===== config.mk =====
export PLATFORM = ihp-sg13g2
export DESIGN_NAME = piso_tx_scheduler
export DESIGN_NICKNAME = d
export VERILOG_FILES = /design/src/rtl/piso_tx_scheduler.sv
export SDC_FILE = /design/constraint.sdc
export NUM_CORES = 1
export LEC_CHECK = 0
export BUFFER_PORTS_ARGS = -buffer_cell sg13g2_buf_2
export CAP_MARGIN = 25
export CORE_AREA = 20 20 114 89
export DETAILED_ROUTE_END_ITERATION = 10
export DIE_AREA = 0 0 134 109
export GPL_TIMING_DRIVEN = 0
export PLACE_DENSITY = 0.8
export SETUP_SLACK_MARGIN = 0.2
export SLEW_MARGIN = 40
export SYNTH_ARGS = -nofsm -noshare
export SYNTH_HDL_FRONTEND = slang
export SYNTH_SLANG_ARGS = --single-unit

===== constraint.sdc =====
create_clock -name i_clk -period 1.1 [get_ports i_clk]
set_input_delay 0 -clock i_clk [delete_from_list [all_inputs] [get_ports i_clk]]
set_output_delay 0 -clock i_clk [all_outputs]
set_load 0.02 [all_outputs]

===== src/rtl/piso_tx_scheduler.sv =====
// Round-robin scheduler sharing one parallel-in/serial-out shifter among NREQ
// requesters. Emits framed serial data (valid/first/last) with a per-frame bit
// order, an optional inter-frame gap and a stall input that pauses shifting.
module piso_tx_scheduler #(
    parameter int unsigned WIDTH = 8,
    parameter int unsigned NREQ  = 4,
    parameter int unsigned GAP   = 1
) (
    input  logic                     i_clk,
    input  logic                     i_rst,
    input  logic [NREQ-1:0]          i_req,
    input  logic [NREQ*WIDTH-1:0]    i_req_data,
    input  logic                     i_msb_first,
    input  logic                     i_stall,
    output logic [NREQ-1:0]          o_grant,
    output logic [$clog2(NREQ)-1:0]  o_owner,
    output logic                     o_busy,
    output logic                     o_sdata,
    output logic                     o_svalid,
    output logic                     o_sfirst,
    output logic                     o_slast
);

    localparam int unsigned OW = $clog2(NREQ);
    localparam int unsigned CW = $clog2(WIDTH);
    localparam int unsigned GW = (GAP > 1) ? $clog2(GAP) : 1;

    localparam logic [CW-1:0] CntLast = CW'(WIDTH - 1);
    localparam logic [GW-1:0] GapLast = GW'(GAP - 1);

    typedef enum logic [1:0] {
        StIdle,
        StShift,
        StGap
    } state_t;

    state_t             r_state;
    logic [OW-1:0]      r_ptr;
    logic [OW-1:0]      r_owner;
    logic [NREQ-1:0]    r_grant;
    logic [WIDTH-1:0]   r_shreg;
    logic               r_order;
    logic [CW-1:0]      r_cnt;
    logic [GW-1:0]      r_gcnt;
    logic               r_sdata;
    logic               r_svalid;
    logic               r_sfirst;
    logic               r_slast;

    logic [OW-1:0]      w_cand;
    logic [OW-1:0]      w_win;
    logic               w_win_vld;
    logic [WIDTH-1:0]   w_word;

    // Round-robin pick: first requester set after the last winner, wrapping.
    always_comb begin
        w_cand    = '0;
        w_win     = '0;
        w_win_vld = 1'b0;
        for (int k = 1; k <= int'(NREQ); k++) begin
            w_cand = OW'((int'(r_ptr) + k) % int'(NREQ));
            if (!w_win_vld && i_req[w_cand]) begin
                w_win_vld = 1'b1;
                w_win     = w_cand;
            end
        end
    end

    assign w_word = i_req_data[int'(w_win)*WIDTH +: WIDTH];

    // Single FSM: arbitration, load, serialisation, gap and registered outputs.
    always_ff @(posedge i_clk) begin
        if (i_rst) begin
            r_state  <= StIdle;
            r_ptr    <= OW'(NREQ - 1);
            r_owner  <= '0;
            r_grant  <= '0;
            r_shreg  <= '0;
            r_order  <= 1'b0;
            r_cnt    <= '0;
            r_gcnt   <= '0;
            r_sdata  <= 1'b0;
            r_svalid <= 1'b0;
            r_sfirst <= 1'b0;
            r_slast  <= 1'b0;
        end else begin
            unique case (r_state)
                StIdle: begin
                    r_grant  <= '0;
                    r_sdata  <= 1'b0;
                    r_svalid <= 1'b0;
                    r_sfirst <= 1'b0;
                    r_slast  <= 1'b0;
                    if (w_win_vld) begin
                        r_shreg <= w_word;
                        r_order <= i_msb_first;
                        r_grant <= NREQ'(1) << w_win;
                        r_owner <= w_win;
                        r_ptr   <= w_win;
                        r_cnt   <= '0;
                        r_state <= StShift;
                    end
                end
                StShift: begin
                    r_grant <= '0;
                    if (i_stall) begin
                        // Hold shreg, cnt and sdata so no bit is lost or repeated.
                        r_svalid <= 1'b0;
                        r_sfirst <= 1'b0;
                        r_slast  <= 1'b0;
                    end else begin
                        r_sdata  <= r_order ? r_shreg[WIDTH-1] : r_shreg[0];
                        r_shreg  <= r_order ? {r_shreg[WIDTH-2:0], 1'b0}
                                            : {1'b0, r_shreg[WIDTH-1:1]};
                        r_svalid <= 1'b1;
                        r_sfirst <= (r_cnt == '0);
                        r_slast  <= (r_cnt == CntLast);
                        r_cnt    <= r_cnt + 1'b1;
                        if (r_cnt == CntLast) begin
                            r_gcnt  <= '0;
                            r_state <= (GAP > 0) ? StGap : StIdle;
                        end
                    end
                end
                StGap: begin
                    r_sdata  <= 1'b0;
                    r_svalid <= 1'b0;
                    r_sfirst <= 1'b0;
                    r_slast  <= 1'b0;
                    if (r_gcnt == GapLast) begin
                        r_state <= StIdle;
                    end else begin
                        r_gcnt <= r_gcnt + 1'b1;
                    end
                end
                default: r_state <= StIdle;
            endcase
        end
    end

    assign o_grant  = r_grant;
    assign o_owner  = r_owner;
    assign o_busy   = (r_state != StIdle);
    assign o_sdata  = r_sdata;
    assign o_svalid = r_svalid;
    assign o_sfirst = r_sfirst;
    assign o_slast  = r_slast;

endmodule

==> flow_metrics.py, run 1 <==
metrics = {
    "status": {
        "run_status": "complete, but fails checks",
        "failed_checks": "setup timing",
    },
    "cells_and_area": {
        "area_growth_syn_to_layout_pct": 43.9,
        "layout-drive-gt1-share_pct": 34.1,
        "layout.nets": 342,
        "fin_cells": 302,
        "diodes": 0,
        "final_common_cell": "buf_2",
        "final_cell_mix": "61 x buf_2, 26 x tiehi, 22 x buf_1, 22 x dfrbpq_1, 21 x o21ai_1",
    },
    "worst_setup_path": {
        "cp.required_ns": 1.15,
        "crit_path_end_kind": "register",
        "r2r_slack_ns": -0.24,
        "slowest_delay_ns": 0.21,
        "reg2reg_from": "r_ptr[0]",
        "arrival_ns": 1.40,
        "rr_worst_depth": 9,
        "cp_slowest_cell": "dfrbpq_2",
        "crit_fanout": 3,
        "criticalPathCategory": "register to register",
        "crit_chain": "buf_1 > nand2b_1 > and2_1 > a221oi_1 > buf_1 > buf_2 > mux4_1 > nor2b_2 > nor4_2",
        "crit_start": "r_ptr[0]",
        "crit_top_cell": "buf_1",
        "reg2reg_to": "r_shreg[7]",
        "start_kind": "register",
    },
    "power_and_ir_drop": {
        "sequentialPowerShare_pct": 57.9,
        "leakage_nw": 143,
        "internal_power_mw": 1.89,
        "fin_total_pwr_mw": 2.42,
        "combPwrFrac_pct": 26.4,
        "pwr-share-clk_pct": 15.7,
        "p_per_area_nw_per_um2": 581,
        "power.switching_mw": 0.530,
        "peakVddDrop_mv": 4.11,
        "swShare_pct": 21.9,
    },
    "min_path": {
        "holdPathStages": 3,
        "min-delay-start": "i_req_data[12]",
        "hold_path.class": "primary input to register",
        "min_to": "r_shreg[4]",
    },
    "die": {
        "core-area_um2": 6010,
        "tap_cells": 0,
        "std_cell_rows": 17,
        "start_util_pct": 48.1,
        "fp.dieArea_um2": 14600,
        "die_h_um": 109,
        "die_w_um": 134,
        "io_pins": 51,
    },
    "route": {
        "first_iter_violations": 137,
        "drc": 0,
        "routedWlPerCell_um": 25.6,
        "vias": 1711,
        "via_per_inst": 5.67,
        "drtPass1Iterations": 4,
        "wirelength_mm": 7.73,
        "ant_nets": 0,
    },
    "global_route": {
        "grt.overflow.total": 0,
        "grt_max_degree": 9,
        "grt_pass1_vias": 1688,
        "grtUsageTotal_pct": 6.92,
        "grt_pass1_wl_mm": 11.2,
        "antenna_found_initial": 0,
    },
    "sta": {
        "slew_headroom_pct": 88.8,
        "hold_viol_final": 0,
        "fmax_ghz": 0.744,
        "clock_skew_ns": 0.00342,
        "rsz0062_at_grt": "true",
        "finalSetupViolCount": 14,
        "drv_slew": 0,
        "worst_pin_slew_ns": 0.280,
        "fin_crit_ns": 1.34,
        "hold_ws_ns": 0.0758,
        "fin_crit_sh_pct": 122,
        "setup_ws_ns": -0.245,
        "setup_tns_ns": -2.43,
        "drv_fanout": 0,
    },
    "clocking": {
        "clockBufferDepth": 2,
        "cts_buffers": 5,
        "clockRootBuffer": "buf_4",
        "path_clk_slew_ns": 0.05,
        "cts_tree": "built",
        "htree_levels": 2,
        "clock-sinks": 26,
        "insertion_delay_ns": 0.20,
    },
    "logic_synthesis": {
        "synth_cells": 183,
        "syn_area_um2": 2890,
        "avgSynthCellArea_um2": 15.8,
        "synth_cell_type_count": 29,
        "ys_seq_area_share_pct": 44.0,
        "yosysWarnings": 1,
        "synth_seq_cells": 26,
    },
    "placement": {
        "portBuffers": 49,
        "dp_slack_ns": -0.499,
        "dpl.cell_count": 264,
        "place_congestion": 0.547,
        "place_hpwl_mm": 5.49,
    },
    "job": {
        "maxCapViolCount": 0,
    },
}
==> power groups by stage <==
stage	clock network (mW)	registers [mW]	logic [mW]
after floorplan	0	1.42	0.276
after global placement	0	1.41	0.404
after detailed placement	0	1.42	0.423
final	0.381	1.40	0.639
after global routing	0.433	1.40	0.683
after CTS	0.399	1.40	0.551
==> critical path: cells and delay by family, from the launching register on <==
kind                   cells  cell delay, ns
AND/OR/NAND/NOR            4            0.39
buffers and inverters      3            0.29
flip-flops                 1            0.21
AO/OA/AOI/OAI              1            0.20
multiplexers               1            0.11
==> worst max path at each step <==
stage	end	slack (ns)	depth (start not counted)
after floorplan	r_shreg[1]	-0.05	7
after global routing	r_shreg[7]	-0.32	9
after detailed placement	r_shreg[2]	-0.50	8
after CTS	r_shreg[2]	-0.17	8
after global placement	r_shreg[2]	-0.25	7
final	r_shreg[7]	-0.24	9
==> synth_stat cells (all sizes together) <==
library cell | n | area, µm²
dfrbpq | 26 | 1270
nor2 | 26 | 200
o21ai | 21 | 191
nand2 | 19 | 142
mux2 | 16 | 296
a21oi | 11 | 105
a221oi | 10 | 145
inv | 9 | 56.2
buf | 8 | 76.2
nor3 | 7 | 70.8
a21o | 6 | 76.2
a22oi | 6 | 65.1
nand2b | 5 | 45.4
nor2b | 3 | 27.2
nor4 | 3 | 32.7
and2 | 2 | 18.1
nand3 | 2 | 18.1
mux4 | 1 | 38.1
nand4 | 1 | 10.9
tiehi | 1 | 7.26
==> metrics by stage <==
step	instance area [µm²]	utilization (%)
2_1_floorplan	3080	-
3_3_place_gp	3520	58.6
5_1_grt	4160	69.2
3_5_place_dp	3570	59.4
4_1_cts	4020	66.8
6_report	4160	69.2
==> area by class of cell <==
class	instances	area (µm²)
plain buffers	8	78.0
clock buffers	5	72.6
clock inverters	2	10.9
fillers	299	1850
inverters	9	56.2
multi-input cells	139	1540
flip-flops and latches	26	1280
tie cells	26	189
repair buffers	87	936
==> sequential cells by signal, summed over array words and instances, names as in the netlist <==
name	count
r_ptr	2
r_state	2
r_shreg	8
o_slast	1
o_grant	4
r_cnt	3
r_order	1
o_svalid	1
o_sdata	1
o_owner	2
o_sfirst	1
==> cell families (layout without fill, tap and decap cells) <==
family / Yosys count / in the layout / synth area share, %
other: 1 / 26 / 0.251
muxes: 17 / 17 / 11.5
AOI/OAI and AO/OA: 54 / 54 / 20.1
DFF: 26 / 26 / 44.0
buffers and inverters: 17 / 111 / 4.58
and+or+nand+nor: 68 / 68 / 19.5
==> per-layer routing <==
layer	track usage, %	vias up	wire [µm]
Metal1	-	893	-
Metal2	18.1	763	4190
Metal3	10.5	55	3230
Metal4	0	0	310
Metal5	0	-	0
==> repair_timing <==
item | in CTS | in global routing
gates resized for setup | 29 | 16
setup buffers | 25 | 5
endpoints found under the setup margin | 22 | 24
gates cloned | 0 | 0
hold endpoints to repair | 1 | 0
hold buffers | 1 | 0
pin swaps | 15 | 11
No activity file was read; power rests on OpenSTA's default activity.
==> run 2, diff against run 1 <==
--- a/config.mk
+++ b/config.mk
@@ -7,9 +7,11 @@
 export LEC_CHECK = 0
 export BUFFER_PORTS_ARGS = -buffer_cell sg13g2_buf_2
 export CAP_MARGIN = 25
-export CORE_AREA = 20 20 114 89
+export CELL_PAD_IN_SITES_DETAIL_PLACEMENT = 1
+export CELL_PAD_IN_SITES_GLOBAL_PLACEMENT = 1
+export CORE_AREA = 20 20 127 98
 export DETAILED_ROUTE_END_ITERATION = 10
-export DIE_AREA = 0 0 134 109
+export DIE_AREA = 0 0 147 118
 export GPL_TIMING_DRIVEN = 0
 export PLACE_DENSITY = 0.8
 export SETUP_SLACK_MARGIN = 0.2
==> flow_metrics.py, run 2 (synthesized netlist as in run 1, its figures left out) <==
metrics = {
    "route": {
        "via_per_inst": 5.38,
        "ant_nets": 0,
        "first_iter_violations": 51,
        "routedWlPerCell_um": 26.6,
        "wirelength_mm": 8.07,
        "drtPass1Iterations": 4,
        "vias": 1631,
        "drc": 0,
    },
    "sta": {
        "hold_viol_final": 0,
        "fin_crit_sh_pct": 113,
        "fmax_ghz": 0.807,
        "drv_fanout": 0,
        "rsz0062_at_grt": "true",
        "hold_ws_ns": 0.0521,
        "fin_crit_ns": 1.24,
        "worst_pin_slew_ns": 0.322,
        "setup_ws_ns": -0.139,
        "clock_skew_ns": 0.00352,
        "finalSetupViolCount": 14,
        "slew_headroom_pct": 87.2,
        "drv_slew": 0,
    },
    "global_route": {
        "antenna_found_initial": 0,
        "grt_pass1_wl_mm": 12.2,
        "grtUsageTotal_pct": 6.31,
        "grt.overflow.total": 0,
        "grt_pass1_vias": 1793,
        "grt_max_degree": 9,
    },
    "clocking": {
        "cts_buffers": 5,
        "path_clk_slew_ns": 0.05,
        "cts_tree": "built",
        "clock-sinks": 26,
        "insertion_delay_ns": 0.19,
        "clockRootBuffer": "buf_4",
        "htree_levels": 2,
        "clockBufferDepth": 2,
    },
    "power_and_ir_drop": {
        "combPwrFrac_pct": 25.7,
        "fin_total_pwr_mw": 2.41,
        "leakage_nw": 210,
        "internal_power_mw": 1.89,
        "p_per_area_nw_per_um2": 577,
        "peakVddDrop_mv": 5.47,
        "power.switching_mw": 0.522,
        "pwr-share-clk_pct": 16.0,
        "swShare_pct": 21.7,
        "sequentialPowerShare_pct": 58.3,
    },
    "cells_and_area": {
        "fin_area_um2": 4170,
        "regMostFlops": "r_shreg",
        "final_common_cell": "buf_2",
        "fin_cells": 303,
        "layout.nets": 342,
        "final_cell_mix": "62 x buf_2, 26 x tiehi, 24 x dfrbpq_1",
        "area_growth_syn_to_layout_pct": 44.3,
        "largest_reg_flops": 8,
        "layout-drive-gt1-share_pct": 35.0,
        "diodes": 0,
    },
    "placement": {
        "dpl_cell_area_um2": 3570,
        "place_congestion": 0.567,
        "portBuffers": 49,
        "place_hpwl_mm": 6.12,
        "dpl.cell_count": 264,
        "dp_slack_ns": -0.497,
    },
    "die": {
        "fp.dieArea_um2": 17300,
        "io_pins": 51,
        "start_util_pct": 37.8,
        "die_w_um": 147,
        "std_cell_rows": 19,
        "tap_cells": 0,
        "core-area_um2": 7650,
        "die_h_um": 118,
    },
    "worst_setup_path": {
        "criticalPathCategory": "register to register",
        "crit_path_end_kind": "register",
        "cp_slowest_cell": "dfrbpq_2",
        "reg2reg_to": "r_shreg[7]",
        "reg2reg_from": "r_ptr[0]",
        "slowest_delay_ns": 0.22,
        "arrival_ns": 1.30,
        "crit_top_cell": "buf_1",
        "start_kind": "register",
        "crit_chain": "nand2b_1 > and2_1 > a221oi_1 > buf_1 > buf_1 > mux4_1 > nor2b_2 > nor4_2",
        "crit_fanout": 4,
        "cp.required_ns": 1.16,
        "rr_worst_depth": 8,
        "r2r_slack_ns": -0.14,
    },
    "status": {
        "failed_checks": "setup timing",
        "run_status": "complete, but fails checks",
    },
    "min_path": {
        "min-delay-start": "i_req_data[12]",
        "hold_path.class": "primary input to register",
        "min_to": "r_shreg[4]",
        "holdPathStages": 3,
    },
    "job": {
        "maxCapViolCount": 0,
    },
}
## run 2: area by class of cell
cell class	count	area, µm²
fillers	555	3480
multi-input cells	139	1560
flip-flops and latches	26	1280
repair buffers	87	916
tie cells	26	189
plain buffers	8	81.6
clock buffers	6	79.8
inverters	9	56.2
clock inverters	2	10.9
## run 2: timing repair
action | 4_1_cts | 5_1_grt
endpoints found under the setup margin | 22 | 22
pin swaps | 17 | 12
setup buffers | 22 | 8
hold buffers | 1 | 0
hold endpoints to repair | 1 | 0
resized for setup | 37 | 10
## run 2: metal layers
layer | vias up | share of wire [%] | global-route usage, % | routed length, µm
Metal1 | 896 | - | - | -
Metal2 | 722 | 54 | 15.2 | 4360
Metal3 | 13 | 45 | 10.6 | 3630
Metal4 | 0 | 0.98 | 0 | 79
Metal5 | - | 0 | 0 | 0
## run 2: worst max path at each step
stage | startpoint | endpoint | slack [ns] | cells after the start
2_1_floorplan | r_ptr[0] | r_shreg[1] | -0.05 | 7
3_3_place_gp | r_ptr[0] | r_shreg[2] | -0.23 | 7
3_5_place_dp | r_ptr[1] | r_shreg[6] | -0.50 | 8
4_1_cts | r_ptr[0] | r_shreg[3] | -0.14 | 9
5_1_grt | r_ptr[0] | r_shreg[5] | -0.25 | 9
6_report | r_ptr[0] | r_shreg[7] | -0.14 | 8
## run 2: per-stage QoR
stage	setup TNS, ns	utilization, %
final	-1.50	54.6
after global routing	-2.97	54.6
after CTS	-0.984	53.1
after detailed placement	-4.38	46.7
after global placement	-1.68	46.0
after floorplan	-0.267	-
## run 2: critical path, delay by kind of cell, from the launching register on
kind	cells	cell delay, ns
and+or+nand+nor	4	0.38
buffers and inverters	2	0.19
muxes	1	0.13
AOI/OAI and AO/OA	1	0.18
DFF	1	0.22
## run 2: power groups by stage
stage / combinational, mW / sequential [mW] / clock (mW)
floorplan: 0.276 / 1.42 / 0
global placement: 0.412 / 1.42 / 0
detailed placement: 0.434 / 1.42 / 0
CTS: 0.581 / 1.40 / 0.404
global route: 0.671 / 1.41 / 0.439
finish: 0.619 / 1.40 / 0.386
